This design was run with modified .lib files in place of the original ASAP7 PDK's. Gate delays, capacitances and power were changed (see the excerpt below), so these are not the results of the original ASAP7. The PDK's .lef, .gds and wire RC files are unchanged.

[src/rtl/common_pkg.sv]
// Shared register-file identifiers and fetch sequencer state encoding.
package common_pkg;

    localparam int unsigned REG_ID_W = 2;

    typedef enum logic [REG_ID_W-1:0] {
        R_IP  = 2'd0,
        R_IR1 = 2'd1,
        R_IR2 = 2'd2,
        R_ZR  = 2'd3
    } reg_id_e;

    typedef enum logic [2:0] {
        IDLE   = 3'd0,
        FETCH1 = 3'd1,
        INC1   = 3'd2,
        FETCH2 = 3'd3,
        INC2   = 3'd4,
        ISSUE  = 3'd5
    } fetch_state_e;

endpackage

[src/rtl/fetch_sequencer.sv]
// Instruction fetch sequencer: reads one or two words at IP into IR1/IR2 through
// the register file, bumps IP after each word and hands the instruction to execute.
module fetch_sequencer
    import common_pkg::*;
#(
    parameter int unsigned EXT_BIT = 15,
    parameter int unsigned W       = 16
) (
    input  logic         i_clk,
    input  logic         i_rst,
    input  logic         i_run,
    input  logic         i_redirect,
    input  logic [W-1:0] i_redirect_addr,
    output logic         o_mem_req,
    input  logic         i_mem_ack,
    input  logic [W-1:0] i_mem_data,
    output reg_id_e      o_ab_addr,
    output reg_id_e      o_s1_addr,
    input  logic [W-1:0] i_s1_data,
    output logic         o_wr_en,
    output reg_id_e      o_dest_addr,
    output logic [W-1:0] o_dest_data,
    output logic         o_insn_valid,
    output logic [1:0]   o_insn_len,
    input  logic         i_insn_ready,
    output logic         o_busy
);

    fetch_state_e state_q, state_d;
    logic         ext_q, ext_d;
    logic [1:0]   len_d;

    // State, extension flag and registered status outputs.
    always_ff @(posedge i_clk) begin
        if (i_rst) begin
            state_q    <= IDLE;
            ext_q      <= 1'b0;
            o_busy     <= 1'b0;
            o_insn_len <= 2'd0;
        end else begin
            state_q    <= state_d;
            ext_q      <= ext_d;
            o_busy     <= (state_d != IDLE);
            o_insn_len <= len_d;
        end
    end

    // Next-state and register-file/memory control decode.
    always_comb begin
        state_d      = state_q;
        ext_d        = ext_q;
        o_wr_en      = 1'b0;
        o_dest_addr  = R_ZR;
        o_dest_data  = '0;
        o_mem_req    = 1'b0;
        o_insn_valid = 1'b0;
        o_ab_addr    = R_ZR;
        o_s1_addr    = R_ZR;

        if (i_redirect) begin
            o_wr_en     = 1'b1;
            o_dest_addr = R_IP;
            o_dest_data = i_redirect_addr;
            ext_d       = 1'b0;
            state_d     = i_run ? FETCH1 : IDLE;
        end else begin
            unique case (state_q)
                IDLE: begin
                    if (i_run) state_d = FETCH1;
                end
                FETCH1: begin
                    o_ab_addr = R_IP;
                    o_mem_req = 1'b1;
                    if (i_mem_ack) begin
                        o_wr_en     = 1'b1;
                        o_dest_addr = R_IR1;
                        o_dest_data = i_mem_data;
                        ext_d       = i_mem_data[EXT_BIT];
                        state_d     = INC1;
                    end
                end
                INC1: begin
                    o_s1_addr   = R_IP;
                    o_wr_en     = 1'b1;
                    o_dest_addr = R_IP;
                    o_dest_data = i_s1_data + W'(1);
                    state_d     = ext_q ? FETCH2 : ISSUE;
                end
                FETCH2: begin
                    o_ab_addr = R_IP;
                    o_mem_req = 1'b1;
                    if (i_mem_ack) begin
                        o_wr_en     = 1'b1;
                        o_dest_addr = R_IR2;
                        o_dest_data = i_mem_data;
                        state_d     = INC2;
                    end
                end
                INC2: begin
                    o_s1_addr   = R_IP;
                    o_wr_en     = 1'b1;
                    o_dest_addr = R_IP;
                    o_dest_data = i_s1_data + W'(1);
                    state_d     = ISSUE;
                end
                ISSUE: begin
                    o_insn_valid = 1'b1;
                    if (i_insn_ready) state_d = i_run ? FETCH1 : IDLE;
                end
                default: state_d = IDLE;
            endcase
        end

        // Reset overrides every side effect in the cycle it is asserted.
        if (i_rst) begin
            o_wr_en      = 1'b0;
            o_dest_addr  = R_ZR;
            o_mem_req    = 1'b0;
            o_insn_valid = 1'b0;
        end

        len_d = (state_d == ISSUE) ? (ext_d ? 2'd2 : 2'd1) : 2'd0;
    end

endmodule

[config.mk]
export PLATFORM = asap7
export DESIGN_NAME = fetch_sequencer
export DESIGN_NICKNAME = d
export VERILOG_FILES = /design/src/rtl/common_pkg.sv /design/src/rtl/fetch_sequencer.sv
export SDC_FILE = /design/constraint.sdc
export NUM_CORES = 1
export LEC_CHECK = 0
export ABC_AREA = 1
export BUFFER_PORTS_ARGS = -buffer_cell BUFx2_ASAP7_75t_R
export CAP_MARGIN = 20
export CORE_UTILIZATION = 35
export CORNER = TC
export CTS_BUF_LIST = BUFx16f_ASAP7_75t_R
export CTS_CLUSTER_SIZE = 8
export DETAILED_ROUTE_END_ITERATION = 12
export GPL_TIMING_DRIVEN = 0
export PLACE_DENSITY = 0.7
export SLEW_MARGIN = 20
export SYNTH_ARGS = -nofsm -noshare
export SYNTH_HDL_FRONTEND = slang
export SYNTH_SLANG_ARGS = --single-unit
export TC_NLDM_LIB_FILES = /design/modified/asap7sc7p5t_AO_RVT_TT_nldm_211120.lib /design/modified/asap7sc7p5t_INVBUF_RVT_TT_nldm_220122.lib /design/modified/asap7sc7p5t_OA_RVT_TT_nldm_211120.lib /design/modified/asap7sc7p5t_SIMPLE_RVT_TT_nldm_211120.lib /design/modified/asap7sc7p5t_SEQ_RVT_TT_nldm_220123.lib
[constraint.sdc]
# times in ps, capacitances in fF
create_clock -name i_clk -period 140 [get_ports i_clk]
set_input_delay 7 -clock i_clk [delete_from_list [all_inputs] [get_ports i_clk]]
set_output_delay 7 -clock i_clk [all_outputs]
set_load 0.5 [all_outputs]
[asap7_excerpts/config.mk]
# Some lines of asap7/config.mk
# The design's config.mk overrides what is set with ?=.
export DONT_USE_CELLS          = *x1p*_ASAP7* *xp*_ASAP7*
export DONT_USE_CELLS          += SDF* ICG*
export IO_PLACER_H             ?= M4
export IO_PLACER_V             ?= M5
export MIN_ROUTING_LAYER       ?= M2
export MIN_CLK_ROUTING_LAYER   ?= M4
export MAX_ROUTING_LAYER       ?= M7
[asap7_excerpts/tech.lef]
# Some lines of asap7/lef/asap7_tech_1x_201209.lef
LAYER M2
  TYPE ROUTING ;
  DIRECTION HORIZONTAL ;
  WIDTH 0.018 ;
  PITCH 0.045 0.036 ;
END M2
LAYER M3
  TYPE ROUTING ;
  DIRECTION VERTICAL ;
  PITCH 0.036 ;
  WIDTH 0.018 ;
END M3
LAYER M4
  TYPE ROUTING ;
  DIRECTION HORIZONTAL ;
  PITCH 0.048 ;
  WIDTH 0.024 ;
END M4
LAYER M5
  TYPE ROUTING ;
  DIRECTION VERTICAL ;
  PITCH 0.048 ;
  WIDTH 0.024 ;
END M5
LAYER M6
  TYPE ROUTING ;
  DIRECTION HORIZONTAL ;
  PITCH 0.064 ;
  WIDTH 0.032 ;
END M6
LAYER M7
  TYPE ROUTING ;
  DIRECTION VERTICAL ;
  PITCH 0.064 ;
  WIDTH 0.032 ;
  TYPE ROUTING ;
  DIRECTION VERTICAL ;
END M7
# Some lines of asap7/lef/asap7sc7p5t_28_R_1x_220121a.lef
SITE asap7sc7p5t
  CLASS CORE ;
  SIZE 0.054 BY 0.270 ;
END asap7sc7p5t
[asap7_excerpts/setRC.tcl]
# Some lines of asap7/setRC.tcl
# Resistance in kohm and capacitance in fF, per um of wire. Final timing uses extracted values instead.
set_layer_rc -layer M2 -resistance 4.62311E-02 -capacitance 1.84542E-01
set_layer_rc -layer M3 -resistance 3.63251E-02 -capacitance 1.53955E-01
set_layer_rc -layer M4 -resistance 2.03083E-02 -capacitance 1.89434E-01
set_layer_rc -layer M5 -resistance 1.93005E-02 -capacitance 1.71593E-01
set_layer_rc -layer M6 -resistance 1.18619E-02 -capacitance 1.76146E-01
set_layer_rc -layer M7 -resistance 1.25311E-02 -capacitance 1.47030E-01
set_wire_rc -signal -resistance 3.23151E-02 -capacitance 1.73323E-01
set_wire_rc -clock -resistance 5.13971E-02 -capacitance 1.44549E-01
[asap7_excerpts/modified/cells.lib]
/* Modified .lib (not the original ASAP7 values) */
/* Excerpt of the modified library that the flow read. It holds, for a selection of cell families,
   the type with the most total area after synthesis of the first run. Some cells of the worst setup
   path after layout of the first run are included. Delay tables are given for some arcs of that
   path, cut to the rows and columns near its slews and loads. Further tables are examples, with
   their first few index points only. All files have the units and conditions of the first.
   Everything else is left out. */
/* /design/modified/asap7sc7p5t_AO_RVT_TT_nldm_211120.lib (modified) */
library (asap7sc7p5t_AO_RVT_TT_nldm_211120) {
  delay_model : table_lookup;
  capacitive_load_unit (1,ff);
  leakage_power_unit : "1pW";
  time_unit : "1ps";
  voltage_unit : "1V";
  nom_voltage : 0.7;
  lu_table_template (delay_template_7x7_x1) {
    variable_1 : input_net_transition;
    variable_2 : total_output_net_capacitance;
  }
  power_lut_template (power_template_7x7_x1) {
    variable_1 : input_transition_time;
    variable_2 : total_output_net_capacitance;
  }
  cell (AOI22x1_ASAP7_75t_R) {
    area : 0.1458;
    leakage_power () {
      value : 206.32;
    }
    pin (Y) {
      direction : output;
      function : "(!A1 * !B1) + (!A1 * !B2) + (!A2 * !B1) + (!A2 * !B2)";
      max_capacitance : 46.08;
      timing () {
        related_pin : "A1";
        timing_sense : negative_unate;
        timing_type : combinational;
        cell_rise (delay_template_7x7_x1) {
          index_1 ("5, 10");
          index_2 ("0.72, 1.44");
          values ( \
            "7.14714, 8.87664", \
            "8.08026, 9.7677" \
          );
        }
      }
      internal_power () {
        related_pin : "B2";
        when : "(!A1 * !A2 * B1)";
        rise_power (power_template_7x7_x1) {
          index_1 ("5, 10, 20");
          index_2 ("0.72, 1.44, 2.88");
          values ( \
            "0.518115, 0.523004, 0.52739", \
            "0.508145, 0.514195, 0.52056", \
            "0.499374, 0.504435, 0.510912" \
          );
        }
      }
    }
    pin (A1) {
      direction : input;
      capacitance : 0.792725;
    }
    pin (A2) {
      direction : input;
      capacitance : 0.892048;
    }
    pin (B1) {
      direction : input;
      capacitance : 0.723317;
    }
    pin (B2) {
      direction : input;
      capacitance : 0.829799;
    }
  }
}
/* /design/modified/asap7sc7p5t_INVBUF_RVT_TT_nldm_220122.lib (modified) */
library (asap7sc7p5t_INVBUF_RVT_TT_nldm_211120) {
  lu_table_template (delay_template_7x7_x1) {
    variable_1 : input_net_transition;
    variable_2 : total_output_net_capacitance;
  }
  cell (BUFx12f_ASAP7_75t_R) {
    area : 0.26244;
    leakage_power () {
      value : 1792.61;
    }
    pin (Y) {
      direction : output;
      function : "A";
      max_capacitance : 368.64;
    }
    pin (A) {
      direction : input;
      capacitance : 2.29602;
    }
  }
  cell (BUFx6f_ASAP7_75t_R) {
    area : 0.1458;
    pin (Y) {
      direction : output;
      function : "A";
      max_capacitance : 184.32;
      timing () {
        related_pin : "A";
        timing_sense : positive_unate;
        timing_type : combinational;
        cell_fall (delay_template_7x7_x1) {
          index_1 ("10, 20");
          index_2 ("5.76, 11.52, 23.04");
          values ( \
            "19.3381, 22.9925, 29.5123", \
            "22.7745, 26.4293, 32.9336" \
          );
        }
      }
    }
    pin (A) {
      direction : input;
      capacitance : 1.17881;
    }
  }
  cell (INVx1_ASAP7_75t_R) {
    area : 0.04374;
    leakage_power () {
      value : 77.2498;
    }
    pin (Y) {
      direction : output;
      function : "!A";
      max_capacitance : 46.08;
    }
    pin (A) {
      direction : input;
      capacitance : 0.533138;
    }
  }
  cell (INVx6_ASAP7_75t_R) {
    area : 0.11664;
    pin (Y) {
      direction : output;
      function : "!A";
      max_capacitance : 368.64;
      timing () {
        related_pin : "A";
        timing_sense : negative_unate;
        timing_type : combinational;
        cell_rise (delay_template_7x7_x1) {
          index_1 ("5, 10, 20, 40");
          index_2 ("5.76, 11.52, 23.04");
          values ( \
            "6.13688, 9.2824, 15.4786", \
            "7.6282, 10.7474, 16.9303", \
            "10.1523, 13.741, 19.9578", \
            "13.6338, 18.5932, 25.9644" \
          );
        }
      }
    }
    pin (A) {
      direction : input;
      capacitance : 2.9949;
    }
  }
}
/* /design/modified/asap7sc7p5t_OA_RVT_TT_nldm_211120.lib (modified) */
library (asap7sc7p5t_OA_RVT_TT_nldm_211120) {
  lu_table_template (delay_template_7x7_x1) {
    variable_1 : input_net_transition;
    variable_2 : total_output_net_capacitance;
  }
  power_lut_template (power_template_7x7_x1) {
    variable_1 : input_transition_time;
    variable_2 : total_output_net_capacitance;
  }
  cell (OAI21x1_ASAP7_75t_R) {
    area : 0.11664;
    leakage_power () {
      value : 256.356;
    }
    pin (Y) {
      direction : output;
      function : "(!A1 * !A2) + (!B)";
      max_capacitance : 46.08;
      timing () {
        related_pin : "A1";
        timing_sense : negative_unate;
        timing_type : combinational;
        cell_rise (delay_template_7x7_x1) {
          index_1 ("5, 10");
          index_2 ("0.72, 1.44, 2.88");
          values ( \
            "6.09564, 7.77703, 11.1139", \
            "6.99067, 8.68893, 12.0469" \
          );
        }
      }
      internal_power () {
        related_pin : "B";
        when : "(!A1 * A2)";
        rise_power (power_template_7x7_x1) {
          index_1 ("5, 10, 20");
          index_2 ("0.72, 1.44, 2.88");
          values ( \
            "0.295814, 0.298991, 0.304096", \
            "0.287197, 0.292952, 0.295043", \
            "0.283453, 0.285135, 0.291768" \
          );
        }
      }
    }
    pin (A1) {
      direction : input;
      capacitance : 1.07903;
    }
    pin (A2) {
      direction : input;
      capacitance : 0.923922;
    }
    pin (B) {
      direction : input;
      capacitance : 1.21317;
    }
  }
}
/* /design/modified/asap7sc7p5t_SIMPLE_RVT_TT_nldm_211120.lib (modified) */
library (asap7sc7p5t_SIMPLE_RVT_TT_nldm_211120) {
  lu_table_template (delay_template_7x7_x1) {
    variable_1 : input_net_transition;
    variable_2 : total_output_net_capacitance;
  }
  power_lut_template (power_template_7x7_x1) {
    variable_1 : input_transition_time;
    variable_2 : total_output_net_capacitance;
  }
  cell (AND2x2_ASAP7_75t_R) {
    area : 0.08748;
    leakage_power () {
      value : 244.151;
    }
    pin (Y) {
      direction : output;
      function : "(A * B)";
      max_capacitance : 92.16;
      timing () {
        related_pin : "A";
        timing_sense : positive_unate;
        timing_type : combinational;
        cell_rise (delay_template_7x7_x1) {
          index_1 ("5, 10");
          index_2 ("1.44, 2.88");
          values ( \
            "16.6784, 19.7538", \
            "17.718, 20.7842" \
          );
        }
      }
    }
    pin (A) {
      direction : input;
      capacitance : 0.372161;
    }
    pin (B) {
      direction : input;
      capacitance : 0.405268;
    }
  }
  cell (NAND2x1_ASAP7_75t_R) {
    area : 0.08748;
    leakage_power () {
      value : 97.622;
    }
    pin (Y) {
      direction : output;
      function : "(!A) + (!B)";
      max_capacitance : 46.08;
      timing () {
        related_pin : "B";
        timing_sense : negative_unate;
        timing_type : combinational;
        cell_rise (delay_template_7x7_x1) {
          index_1 ("10, 20, 40");
          index_2 ("0.72, 1.44");
          values ( \
            "5.79234, 7.5061", \
            "7.58579, 9.56454", \
            "10.1323, 12.832" \
          );
        }
      }
      internal_power () {
        related_pin : "B";
        rise_power (power_template_7x7_x1) {
          index_1 ("5, 10, 20");
          index_2 ("0.72, 1.44, 2.88");
          values ( \
            "0.252064, 0.26209, 0.270212", \
            "0.242147, 0.250003, 0.25909", \
            "0.232337, 0.238315, 0.247369" \
          );
        }
      }
    }
    pin (A) {
      direction : input;
      capacitance : 0.910968;
    }
    pin (B) {
      direction : input;
      capacitance : 0.911105;
    }
  }
  cell (NOR2x1_ASAP7_75t_R) {
    area : 0.08748;
    leakage_power () {
      value : 181.359;
    }
    pin (Y) {
      direction : output;
      function : "(!A * !B)";
      max_capacitance : 46.08;
    }
    pin (A) {
      direction : input;
      capacitance : 0.831129;
    }
    pin (B) {
      direction : input;
      capacitance : 0.844259;
    }
  }
  cell (NOR2x2_ASAP7_75t_R) {
    area : 0.1458;
    pin (Y) {
      direction : output;
      function : "(!A * !B)";
      max_capacitance : 92.16;
      timing () {
        related_pin : "B";
        timing_sense : negative_unate;
        timing_type : combinational;
        cell_fall (delay_template_7x7_x1) {
          index_1 ("20, 40");
          index_2 ("1.44, 2.88, 5.76");
          values ( \
            "8.49874, 10.7604, 14.412", \
            "11.101, 14.2139, 18.9668" \
          );
        }
      }
    }
    pin (A) {
      direction : input;
      capacitance : 1.60256;
    }
    pin (B) {
      direction : input;
      capacitance : 1.70219;
    }
  }
  cell (OR2x2_ASAP7_75t_R) {
    area : 0.08748;
    leakage_power () {
      value : 220.773;
    }
    pin (Y) {
      direction : output;
      function : "(A) + (B)";
      max_capacitance : 92.16;
      timing () {
        related_pin : "A";
        timing_sense : positive_unate;
        timing_type : combinational;
        cell_rise (delay_template_7x7_x1) {
          index_1 ("5, 10, 20");
          index_2 ("1.44, 2.88");
          values ( \
            "17.1949, 20.3303", \
            "18.8344, 21.9846", \
            "21.9639, 25.0734" \
          );
        }
      }
    }
    pin (A) {
      direction : input;
      capacitance : 0.511784;
    }
    pin (B) {
      direction : input;
      capacitance : 0.525972;
    }
  }
  cell (XNOR2x2_ASAP7_75t_R) {
    area : 0.16038;
    leakage_power () {
      value : 463.613;
    }
    pin (Y) {
      direction : output;
      function : "(A * B) + (!A * !B)";
      max_capacitance : 92.16;
      timing () {
        related_pin : "A";
        timing_sense : positive_unate;
        timing_type : combinational;
        when : "B";
        cell_rise (delay_template_7x7_x1) {
          index_1 ("5, 10, 20");
          index_2 ("1.44, 2.88");
          values ( \
            "16.7581, 19.5862", \
            "17.6417, 20.4695", \
            "19.3621, 22.1805" \
          );
        }
      }
    }
    pin (A) {
      direction : input;
      capacitance : 0.933749;
    }
    pin (B) {
      direction : input;
      capacitance : 0.902734;
    }
  }
}
/* /design/modified/asap7sc7p5t_SEQ_RVT_TT_nldm_220123.lib (modified) */
library (asap7sc7p5t_SEQ_RVT_TT_nldm_220123) {
  lu_table_template (delay_template_7x7) {
    variable_1 : input_net_transition;
    variable_2 : total_output_net_capacitance;
  }
  cell (DFFHQNx1_ASAP7_75t_R) {
    area : 0.2916;
    leakage_power () {
      value : 319.334;
    }
    pin (QN) {
      direction : output;
      function : "IQN";
      max_capacitance : 46.08;
      timing () {
        related_pin : "CLK";
        timing_sense : non_unate;
        timing_type : rising_edge;
        cell_fall (delay_template_7x7) {
          index_1 ("5, 10");
          index_2 ("0.72, 1.44, 2.88");
          values ( \
            "32.6855, 36.453, 42.4403", \
            "33.9374, 37.7039, 43.6918" \
          );
        }
      }
    }
    pin (CLK) {
      direction : input;
      capacitance : 0.365547;
    }
    pin (D) {
      direction : input;
      capacitance : 0.430293;
    }
    ff (IQN,IQNN) {
      clocked_on : "CLK";
      next_state : "!D";
    }
  }
}
The following results are with the modified .lib, not the original.
Word-level counts from Yosys, hierarchy flattened

Index checks and enable logic that the tools add are counted.

Register bits: 7
Output and inout port bits: 28
Input bits: 54
Logic and storage cells: 51

Reductions and logical operators: 5
Bitwise operators: 1
Equality and inequality tests: 6
Mux-type cells: 34
$add $sub $neg: 1

Operators by type and width:

| cell                  | count |
|---|---|
| $mux 16               | 2 |
| $pmux 16 s2           | 1 |
| $mux 3                | 6 |
| $pmux 3 s6            | 1 |
| $add 16x1->16 const B | 1 |
| $mux 2                | 8 |
| $mux 1                | 14 |
| $eq 3x3->1 const B    | 3 |
| $eq 3x2->1 const B    | 2 |
| $pmux 2 s3            | 1 |
| $reduce_or 2->1       | 3 |
| $eq 3x1->1 const B    | 1 |
| $logic_not 3->1       | 1 |
| $reduce_bool 3->1     | 1 |
| $pmux 1 s2            | 1 |
| $not 1->1             | 1 |

Depth between registers and ports, before layout

Gate-level depths: netlist of the first run.

Depth in word-level cells: 7
Mapped depth: 8
Gate-level depth less buffers: 7

Worst setup path before layout of the first run

Ideal clock, no wire load.

Path kind: register -> output
From: register state_q[2]
To: output port o_s1_addr[1]
Data arrival time: 134.8 ps
Path buffers: 3
Cell stages (with the launch flop): 8
Slack: -1.8 ps
Data required time: 133.0 ps
Path through: DFFHQNx1 BUFx6f INVx5 NAND2x2 AOI21x1 NAND2x2 BUFx12f BUFx2

Longest elaborated chain between the ends: 4
Elaborated cells on any way between the ends: 5
Classes of those cells: eq/ne (2); mux (2); reduce/logical (1)

Ends and longest elaborated chain:

| what                                     | line                  | source |
|---|---|---|
| from (decl)                              | fetch_sequencer.sv:29 | `fetch_state_e state_q, state_d;` |
| from (signal assigned)                   | fetch_sequencer.sv:41 | `state_q <= state_d;` |
| $eq 3x3->1 or $eq 3x2->1 (tied branches) | fetch_sequencer.sv:67 | `unique case (state_q)` |
| $reduce_or 2->1 (no line) *              | --                    |  |
| $mux 2 *                                 | fetch_sequencer.sv:67 |  |
| $mux 2 *                                 | fetch_sequencer.sv:60 | `if (i_redirect) begin` |
| to (decl)                                | fetch_sequencer.sv:18 | `output reg_id_e o_s1_addr,` |

Every way passes the cells marked *; elsewhere a longest branch is shown, timed or not.

Worst setup path after layout of the first run

From: register state_q[2]
To: output port o_ab_addr[1]

Longest elaborated chain between the ends: 4
Elaborated cells on any way between the ends: 5
Classes of those cells: eq/ne (2); mux (2); reduce/logical (1)

Ends and longest elaborated chain:

| what                                     | line                  | source |
|---|---|---|
| $eq 3x2->1 or $eq 3x1->1 (tied branches) | fetch_sequencer.sv:67 |  |
| $reduce_or 2->1 (no line) *              | --                    |  |
| $mux 2 *                                 | fetch_sequencer.sv:67 |  |
| $mux 2 *                                 | fetch_sequencer.sv:60 |  |
| to (decl)                                | fetch_sequencer.sv:17 | `output reg_id_e o_ab_addr,` |

Marked as above.

Use of the excerpt's cells after synthesis of the first run

Instances and area:

| cell             | count | area of all instances (sq um) |
|---|---|---|
| OAI21x1          | 27    | 3.149 |
| NAND2x1          | 31    | 2.712 |
| AOI22x1          | 16    | 2.333 |
| DFFHQNx1         | 7     | 2.041 |
| NOR2x1           | 17    | 1.487 |
| INVx1            | 24    | 1.050 |
| BUFx12f          | 2     | 0.525 |
| XNOR2x2          | 3     | 0.481 |
| BUFx6f           | 3     | 0.437 |
| AND2x2           | 4     | 0.350 |
| NOR2x2           | 1     | 0.146 |
| INVx6            | 1     | 0.117 |
| OR2x2            | 1     | 0.087 |
| other types (18) | 53    | 6.867 |
| all cells        | 190   | 21.783 |

Worst setup path after layout of the first run, arc by arc

Extracted parasitics: loads include the wires, and delays are computed at the effective capacitance, not at the whole load.

Path kind: register -> output
Launch clock arrival: 32.4 ps

Arc by arc:

| cell     | arc     | edge in and out | input wire delay (ps) | input slew (ps) | output load (fF) | arc delay (ps) | output arrival (ps) |
|---|---|---|---|---|---|---|---|
| DFFHQNx1 | CLK->QN | rise->fall      | 0.0                   | 6.7             | 1.30             | 36.1           | 68.5 |
| BUFx6f   | A->Y    | fall->fall      | 0.1                   | 17.1            | 8.60             | 22.7           | 91.3 |
| INVx6    | A->Y    | fall->rise      | 1.5                   | 16.2            | 2.68             | 7.3            | 100.2 |
| BUFx3    | A->Y    | rise->rise      | 0.1                   | 6.9             | 8.02             | 24.6           | 124.9 |
| NOR2x2   | B->Y    | rise->fall      | 0.6                   | 27.9            | 4.05             | 13.7           | 139.1 |
| NAND2x1  | B->Y    | fall->rise      | 0.3                   | 16.4            | 1.26             | 8.3            | 147.7 |
| BUFx2    | A->Y    | rise->rise      | 0.1                   | 12.0            | 0.56             | 17.0           | 164.8 |
| BUFx2    | A->Y    | rise->rise      | 0.0                   | 6.8             | 0.66             | 15.5           | 180.3 |

Data arrival time: 180.4 ps
Data required time: 133.0 ps
Slack: -47.4 ps

The following results are with the modified .lib, not the original.
==> results of run 1 <==
-- where the power goes --
part | switching [W] | total (W) | internal (W)
Combinational | 0.0000699 | 0.000165 | 0.0000949
Sequential | 0.00000157 | 0.0000624 | 0.0000608
Clock | 0.0000311 | 0.000233 | 0.000202
-- flip-flops by register name (all words and copies together) (netlist names) --
signal and cells:
state_q 3, o_insn_len 2, ext_q 1, o_busy 1
-- cell families after synthesis --
group / after synthesis
buf+inv: 40
compound gates: 64
simple gates: 73
flops: 7
xor+xnor: 6
-- worst max path at each step --
stage | slack [ps] | to | depth (start not counted) | start
2_1_floorplan | 0.4 | o_s1_addr[1] | 7 | state_q[2]
3_3_place_gp | -27 | o_s1_addr[1] | 8 | state_q[2]
3_5_place_dp | -28 | o_s1_addr[1] | 8 | state_q[2]
4_1_cts | -48 | o_s1_addr[1] | 8 | state_q[2]
5_1_grt | -52 | o_s1_addr[1] | 8 | state_q[2]
6_report | -47 | o_ab_addr[1] | 7 | state_q[2]
-- synthesized netlist by cell type --
library cell,number
AND3x1,1
INVx2,1
OAI21x1,27
XNOR2x2,3
DFFHQNx1,7
INVx5,2
NAND3x2,1
OR3x1,1
NOR2x2,1
OAI22x1,1
INVx6,1
BUFx12f,2
OA21x2,5
NAND3x1,13
NAND2x2,2
INVx1,24
NOR3x1,1
AO31x2,1
NAND2x1,31
AO21x1,2
NOR2x1,17
BUFx2,4
AOI22x1,16
OR2x2,1
AOI21x1,10
XOR2x2,3
INVx3,1
AND2x2,4
AOI211x1,2
BUFx3,2
BUFx6f,3
-- per-layer routing --
| metal | up-vias | GRT usage (%) | share of wire, % | wire, um |
|---|---|---|---|---|
| M5 | 0 | 3.230 | 7.4 | 41 |
| M1 | 832 | - | - | - |
| M2 | 1009 | 13.86 | 34 | 189 |
| M3 | 117 | 14.12 | 47 | 260 |
| M7 | - | 0 | 0 | 0 |
| M6 | 0 | 0 | 0 | 0 |
| M4 | 46 | 3.803 | 12 | 65 |
-- metrics by stage --
stage	area (um2)	hold slack, ps	instances	total power (W)	TNS, ps
after global routing	32.78	5.298	348	0.0004716	-1251
after detailed placement	29.32	23.27	325	0.0002138	-394.7
after global placement	29.32	22.97	325	0.0002130	-373.9
after floorplan	21.93	4.318	190	0.0001491	0
after CTS	32.62	4.276	346	0.0004615	-1157
final	32.78	3.783	348	0.0004600	-1088
-- worst register-to-register path: stages, from the launching register on --
cell and delay [ps]:
DFFHQNx1 36, BUFx6f 23, INVx6 9, NAND2x2 4
AOI21x1 13, BUFx3 20, BUFx3 15, NOR2x1 6
AOI21x1 8, OAI21x1 8, INVx1 8
-- area by class of cell --
| type | instances | area, um2 | share of cell area, % |
|---|---|---|---|
| plain buffers | 10 | 1.239 | 3.781 |
| clock buffers | 3 | 0.9623 | 2.936 |
| clock inverters | 1 | 0.04374 | 0.1335 |
| inverters | 29 | 1.545 | 4.715 |
| multi-input cells | 143 | 17.18 | 52.40 |
| flip-flops and latches | 7 | 2.041 | 6.228 |
| well taps | 56 | 1.633 | 4.982 |
| repair buffers | 99 | 8.136 | 24.82 |
-- what timing repair did --
action	CTS	global route
resized for setup	20	11
endpoints found under the setup margin	25	31
setup buffers	13	3
hold endpoints to repair	2	0
cloned	2	0
pin swaps	11	12
hold buffers	2	0
==> run_results.csv, run 1 <==
group,metric,value,unit
grt,grt_max_degree,11,
synth,synth_fa_ha_area_share,0,%
clock_network,clk_path_buf_depth,2,
sta,hold_viol,0,
drt,dr.pass1.iters,2,
drt,totalWireLength,557,um
outcome,violations,"negative setup slack",
synth,synth_compound_area_share,37.01,%
clock_network,tritoncts,"built",
setup_path,critPathLaunchType,"flip-flop",
power_and_ir_drop,ir_drop,5458,uV
setup_path,critPathKind,"flip-flop to primary output",
synth,syn_area_per_cell,0.1146,um2
clock_network,cts_sinks,7,
place,dp_worst_setup_slack,-28.43,ps
floorplan,fp-row-count,28,
setup_path,path_cells,"BUFx6f, INVx6, BUFx3, NOR2x2, NAND2x1, BUFx2, BUFx2",
clock_network,clockRootBuffer,"BUFx16f",
sta,setup_viol,32,
clock_network,clkTransAtPathRegs,7,ps
sta,max_freq,5.336,GHz
setup_path,reg2reg_depth,10,
synth,ys_warn_count,1,
power_and_ir_drop,p_per_area,14040,mW/mm2
clock_network,cts_max_level,1,
synth,synth.ff_latch_count,7,
setup_path,rrSetupSlack,-19,ps
final_layout,final_layout_size_suffix_gt1_share,49.32,%
synth,syn_area,21.78,um2
clock_network,clock_latency,32,ps
worst_hold_path,min_to,"ext_q",
sta,fin_ws,-47.39,ps
final_layout,final_cell_mix,"BUFx2 (69), NAND2x1 (30), BUFx3 (27), OAI21x1 (27), INVx1 (24)",
drt,avgRoutedWirePerCell,1.601,um
synth,postSynthNetCount,244,
outcome,status,"finished with violations",
synth,synth_area_leaders,"OAI21x1 (14%), NAND2x1 (12%), AOI22x1 (11%)",
place,io_buffers,79,
synth,synth_xor_area_share,4.418,%
drt,drt_iter0_markers,6,
worst_hold_path,min_from,"i_rst",
sta,relSlewSlack,84.67,%
final_layout,fin_nets,347,
setup_path,crit_family,"buffers and inverters",
flow_run,drv_cap,0,
setup_path,r2r_start,"state_q[2]",
synth,synth_comb_area_leader,"compound AO/OA/AOI/OAI gates",
synth,yosysTopAreaCellShare,14.46,%
setup_path,worstPathRequired,133,ps
grt,grt.total_usage,7.150,%
place,place.gp.congestion,0.5374,
final_layout,utilization,55.37,%
synth,synth_seq_area_share,9.371,%
final_layout,antenna_cells,0,
floorplan,pin_count,82,
drt,vias,2004,
synth,synth_cell_types,31,
final_layout,area_growth,50.47,%
floorplan,start_util,36.80,%
sta,clock_skew,0.6433,ps
sta,fin_crit,187.4,ps
final_layout,fill_cells,330,
drt,postRouteAntennaNets,0,
floorplan,dieArea,97.77,um2
grt,overflow,0,
drt,viasPerCell,5.759,
floorplan,core,59.19,um2
sta,fin_crit_sh,133.8,%
synth,synthSimpleGateAreaFrac,35.74,%
synth,yosysTopAreaCell,"OAI21x1",
setup_path,critPathSlowestCell,"DFFHQNx1",
grt,grt_pass1_vias,2070,
setup_path,cp-end-kind,"primary output",
grt,grt_pass1_wl,914,um
floorplan,die_h,9.888,um
worst_hold_path,min_path_type,"input pin to flip-flop",
setup_path,cp_num_buf_inv,5,
clock_network,cts_made_buffers,3,
synth,synthCells,190,
sta,worstMarginPinSlew,49.04,ps
setup_path,timing.rr.end,"state_q[0]",
sta,rsz0062_at_grt,"yes",
setup_path,crit_top_cell,"BUFx2",
floorplan,die_w,9.888,um
worst_hold_path,worstHoldPathCells,3,
place,hpwl,451.9,um
setup_path,arrival,180,ps
power_and_ir_drop,leakage,58.98,nW
setup_path,critPathMaxStageDelay,36,ps
sta,drv_slew,0,
final_layout,final_common_cell,"BUFx2",
drt,drc,0,
setup_path,critPathMaxFanout,6,
Note: power is estimated with default switching activity, not from simulation.
==> inputs of run 2 (changes only) <==
--- a/config.mk
+++ b/config.mk
@@ -14,7 +14,8 @@
 export CTS_CLUSTER_SIZE = 8
 export DETAILED_ROUTE_END_ITERATION = 12
 export GPL_TIMING_DRIVEN = 0
-export PLACE_DENSITY = 0.7
+export PLACE_DENSITY = 0.67
+export SKIP_CTS_REPAIR_TIMING = 1
 export SLEW_MARGIN = 20
 export SYNTH_ARGS = -nofsm -noshare
 export SYNTH_HDL_FRONTEND = slang
==> constraint.sdc (replaced) <==
# times in ps, capacitances in fF
create_clock -name i_clk -period 200 [get_ports i_clk]
set_input_delay 10 -clock i_clk [delete_from_list [all_inputs] [get_ports i_clk]]
set_output_delay 10 -clock i_clk [all_outputs]
set_load 0.5 [all_outputs]
The following results are with the modified .lib, not the original.
==> run_results.csv, run 2 (synthesized netlist as in run 1, its figures left out) <==
group,metric,value,unit
power_and_ir_drop,p_total,0.0003246,W
setup_path,critPathMaxFanout,5,
floorplan,start_util,36.80,%
drt,vias,2016,
floorplan,die_h,9.888,um
final_layout,regMostFlops,"state_q",
setup_path,arrival,188,ps
final_layout,utilization,55.10,%
clock_network,cts_sinks,7,
place,io_buffers,79,
setup_path,cp-end-kind,"primary output",
drt,avgRoutedWirePerCell,1.551,um
grt,overflow,0,
grt,grt_pass1_vias,1899,
power_and_ir_drop,swShare,22.09,%
final_layout,area_growth,49.73,%
setup_path,critPathKind,"flip-flop to primary output",
floorplan,core,59.19,um2
setup_path,path_cells,"BUFx6f, BUFx6f, NAND3x2, NOR2x2, BUFx6f, AOI22x1, OAI21x1, BUFx3",
sta,fin_tns_setup,0,ps
floorplan,pin_count,82,
clock_network,clk_path_buf_depth,2,
sta,drv_slew,0,
floorplan,dieArea,97.77,um2
grt,grt.total_usage,6.364,%
power_and_ir_drop,power_frac_comb,36.3,%
sta,worstMarginPinSlew,49.62,ps
clock_network,clkTransAtPathRegs,7,ps
sta,fin_crit,198.1,ps
power_and_ir_drop,p_int,0.0002528,W
grt,grt_max_degree,12,
power_and_ir_drop,seq_power_share,13.4,%
setup_path,worstPathRequired,190,ps
power_and_ir_drop,leakage,58.25,nW
final_layout,antenna_cells,0,
drt,dr.pass1.iters,3,
sta,whs,-0.1538,ps
clock_network,cts_max_level,1,
final_layout,reg_top3,"state_q (3), o_insn_len (2)",
drt,postRouteAntennaNets,0,
sta,relSlewSlack,84.49,%
power_and_ir_drop,switching_power,0.00007172,W
outcome,violations,"negative hold slack",
drt,totalWireLength,546,um
setup_path,critPathLaunchType,"flip-flop",
clock_network,clock_latency,33,ps
worst_hold_path,min_path_type,"input pin to flip-flop",
final_layout,fill_cells,338,
sta,max_freq,5.048,GHz
sta,clock_skew,0.7786,ps
final_layout,fin_nets,351,
floorplan,die_w,9.888,um
clock_network,clockRootBuffer,"BUFx16f",
final_layout,final_cell_mix,"BUFx2 (69), BUFx3 (35), NAND2x1 (31), OAI21x1 (27), INVx1 (25)",
clock_network,tritoncts,"built",
sta,hold_viol,1,
setup_path,crit_top_cell,"BUFx6f",
outcome,status,"finished with violations",
power_and_ir_drop,clockPowerShare,50.3,%
setup_path,critPathMaxStageDelay,36,ps
place,place.gp.congestion,0.5485,
sta,fin_crit_sh,99.04,%
grt,grt_pass1_wl,812,um
place,hpwl,446,um
clock_network,cts_made_buffers,3,
drt,drt_iter0_markers,16,
final_layout,largest_register_ffs,3,
drt,drc,0,
place,place_area,29.17,um2
final_layout,final_cell_area,32.62,um2
setup_path,critPathSlowestCell,"DFFHQNx1",
power_and_ir_drop,ir_drop,3463,uV
sta,rsz0062_at_grt,"yes",
final_layout,final_common_cell,"BUFx2",
drt,viasPerCell,5.727,
floorplan,fp-row-count,28,
power_and_ir_drop,p_per_area,9952,mW/mm2
flow_run,drv_cap,0,
sta,setup_viol,0,
final_layout,final_layout_size_suffix_gt1_share,47.97,%
-- run 2: cell count changes in the layout (fill, tap and decap cells not counted), sizes merged --
cell  delta
BUF      +4
-- run 2: final timing paths --
path,startpoint,endpoint,slack [ps],depth (start not counted)
worst max-delay path,state_q[2],o_dest_data[14],2,8
worst min-delay path,i_mem_data[15],o_insn_len[0],-0.2,4
worst max register to register,state_q[2],o_insn_len[1],47,8
worst min register to register,ext_q,o_insn_len[1],49,3
-- run 2: area by class of cell --
type | instances | area (um2) | share of cell area, %
multi-input cells | 143 | 16.81 | 51.54
repair buffers | 102 | 8.165 | 25.03
flip-flops and latches | 7 | 2.041 | 6.258
well taps | 56 | 1.633 | 5.007
inverters | 29 | 1.516 | 4.649
plain buffers | 11 | 1.443 | 4.426
clock buffers | 3 | 0.9623 | 2.950
clock inverters | 1 | 0.04374 | 0.1341
-- run 2: metal layers --
layer | global-route usage, % | routed length, um | vias up
M6 | 0 | 0 | 0
M2 | 12.07 | 177 | 986
M7 | 0 | 0 | -
M1 | - | - | 841
M4 | 4.382 | 80 | 46
M5 | 2.972 | 36 | 0
M3 | 11.95 | 251 | 143
-- run 2: per-stage QoR --
stage,instances,hold slack [ps],worst slack [ps]
detailed placement,325,26.04,27.87
global route,352,0.1959,-3.552
CTS,329,-8.353,-6.971
floorplan,190,7.318,55.16
global placement,325,26.11,26.32
finish,352,-0.1538,1.914
-- run 2: critical path: cells and delay by family, from the launching register on --
| family | cells | cell delay, ps |
|---|---|---|
| AO/OA/AOI/OAI | 2 | 17 |
| flip-flops | 1 | 36 |
| AND/OR/NAND/NOR | 2 | 20 |
| buffers and inverters | 4 | 78 |
-- run 2: power by group through the flow --
stage / sequential [W] / clock [W] / combinational, W
2_1_floorplan: 0.0000439 / 0 / 0.0000601
3_3_place_gp: 0.0000440 / 0 / 0.000105
3_5_place_dp: 0.0000440 / 0 / 0.000105
4_1_cts: 0.0000434 / 0.000164 / 0.000106
5_1_grt: 0.0000434 / 0.000166 / 0.000123
6_report: 0.0000434 / 0.000163 / 0.000118
==> inputs of run 3 (changes only) <==
--- a/config.mk
+++ b/config.mk
@@ -6,15 +6,15 @@
 export NUM_CORES = 1
 export LEC_CHECK = 0
 export ABC_AREA = 1
-export BUFFER_PORTS_ARGS = -buffer_cell BUFx2_ASAP7_75t_R
 export CAP_MARGIN = 20
-export CORE_UTILIZATION = 35
+export CORE_UTILIZATION = 40
 export CORNER = TC
 export CTS_BUF_LIST = BUFx16f_ASAP7_75t_R
 export CTS_CLUSTER_SIZE = 8
 export DETAILED_ROUTE_END_ITERATION = 12
+export DONT_BUFFER_PORTS = 1
 export GPL_TIMING_DRIVEN = 0
-export PLACE_DENSITY = 0.67
+export PLACE_DENSITY = 0.61
 export SKIP_CTS_REPAIR_TIMING = 1
 export SLEW_MARGIN = 20
 export SYNTH_ARGS = -nofsm -noshare
The following results are with the modified .lib, not the original.
==> run_results.csv, run 3 (synthesized netlist as in run 1, its figures left out) <==
group,metric,value,unit
outcome,status,"complete, no violations",
floorplan,die_w,9.379,um
setup_path,critPathLaunchType,"flip-flop",
floorplan,pin_count,82,
sta,fin_tns_setup,0,ps
drt,viasPerCell,6.518,
setup_path,crit_family,"buffers and inverters",
final_layout,utilization,46.46,%
final_layout,regMostFlops,"state_q",
grt,grt_pass1_vias,1642,
final_layout,final_layout_size_suffix_gt1_share,23.38,%
power_and_ir_drop,ir_drop,4833,uV
grt,grt_max_degree,12,
worst_hold_path,min_path_type,"input pin to flip-flop",
sta,worstMarginPinSlew,48.13,ps
floorplan,fp-row-count,27,
clock_network,cts_sinks,7,
setup_path,rrSetupSlack,36,ps
setup_path,path_depth,7,
setup_path,reg2reg_depth,9,
sta,fin_crit_sh,95.55,%
setup_path,cp-end-kind,"primary output",
drt,drc,0,
sta,whs,0.7696,ps
clock_network,tritoncts,"built",
final_layout,regArea,2.041,um2
power_and_ir_drop,p_per_area,11040,mW/mm2
power_and_ir_drop,leakage,34.83,nW
setup_path,cp_num_buf_inv,4,
final_layout,multiInputGateArea,16.81,um2
setup_path,arrival,181,ps
clock_network,clk_path_buf_depth,2,
final_layout,area_growth,14.19,%
drt,drt_iter0_markers,21,
clock_network,clock_latency,33,ps
grt,grt_pass1_wl,724,um
sta,max_freq,5.233,GHz
setup_path,worstPathRequired,190,ps
setup_path,critPathMaxStageDelay,36,ps
setup_path,critPathSlowestCell,"DFFHQNx1",
grt,overflow,0,
final_layout,fin_nets,256,
place,place.gp.congestion,0.5392,
setup_path,critPathLaunch,"state_q[1]",
place,hpwl,403.1,um
setup_path,crit_end,"o_s1_addr[1]",
setup_path,r2r_start,"state_q[0]",
final_layout,reg_top3,"state_q (3), o_insn_len (2)",
place,io_buffers,0,
final_layout,largest_register_ffs,3,
sta,relSlewSlack,84.96,%
sta,fin_crit,191.1,ps
drt,avgRoutedWirePerCell,1.816,um
clock_network,cts_max_level,1,
sta,drv_slew,0,
drt,vias,1662,
clock_network,clockRootBuffer,"BUFx16f",
clock_network,clkTransAtPathRegs,7,ps
floorplan,dieArea,87.97,um2
setup_path,timing.rr.end,"o_insn_len[0]",
setup_path,critPathMaxFanout,11,
clock_network,cts_made_buffers,3,
floorplan,start_util,40.69,%
drt,dr.pass1.iters,2,
setup_path,path_cells,"BUFx6f, INVx6, NAND2x1, AOI21x1, NAND2x2, BUFx12f, BUFx2",
sta,hold_viol,0,
grt,grt.total_usage,6.513,%
sta,clock_skew,0.6990,ps
floorplan,core,53.54,um2
setup_path,critPathKind,"flip-flop to primary output",
drt,totalWireLength,463,um
sta,rsz0062_at_grt,"no",
drt,postRouteAntennaNets,0,
flow_run,drv_cap,0,
final_layout,antenna_cells,0,
final_layout,fill_cells,306,
final_layout,final_common_cell,"NAND2x1",
sta,setup_viol,0,
final_layout,final_cell_mix,"NAND2x1 (31), OAI21x1 (27), INVx1 (25), NOR2x1 (17), AOI22x1 (16)",
floorplan,die_h,9.379,um
-- run 3: cell types whose count changed in the layout (fill, tap and decap cells not counted), sizes merged --
cell  previous run  this run
BUF            116        21
-- run 3: per-stage QoR --
stage / area [um2] / worst slack (ps) / total power, W / instances
after floorplan: 21.78 / 55.16 / 0.0001040 / 190
after global placement: 23.36 / 44.62 / 0.0001094 / 244
after detailed placement: 23.36 / 44.48 / 0.0001096 / 244
after CTS: 24.36 / 8.791 / 0.0002734 / 248
after global routing: 24.87 / 2.072 / 0.0002809 / 255
final: 24.87 / 8.903 / 0.0002746 / 255
-- run 3: worst min-delay path by stage --
stage	start	endpoint	slack (ps)	cells past startpoint
floorplan	i_rst	ext_q	7	1
global placement	i_rst	ext_q	8	1
detailed placement	i_rst	ext_q	8	1
CTS	i_rst	ext_q	-27	1
global route	i_insn_ready	o_busy	2	5
finish	i_insn_ready	o_busy	0.8	5
-- run 3: power breakdown --
part / leakage, nW / internal, W / switching [W]
logic: 29.3 / 0.0000320 / 0.0000355
registers: 2.16 / 0.0000426 / 0.000000772
clock network: 3.40 / 0.000141 / 0.0000225
total: 34.8 / 0.000216 / 0.0000588
-- run 3: area by class of cell --
type	count	share of cell area, %
clock buffer	3	3.869
tap	54	6.331
buffer	11	5.744
sequential	7	8.206
multi-input combinational	143	67.58
clock inverter	1	0.1758
inverter	29	6.038
timing repair buffer	7	2.052
-- run 3: tightest hold or removal path, cell delays in order --
cell	delay, ps
INVx1	4
NAND3x1	10
AOI21x1	6
OAI21x1	8
NAND2x1	4
-- run 3: routing by layer --
metal  GRT usage (%)  wire [um]
M5             3.825         45
M3             11.65        195
M7                 0          0
M2             12.24        155
M6                 0          0
M4             4.503         65
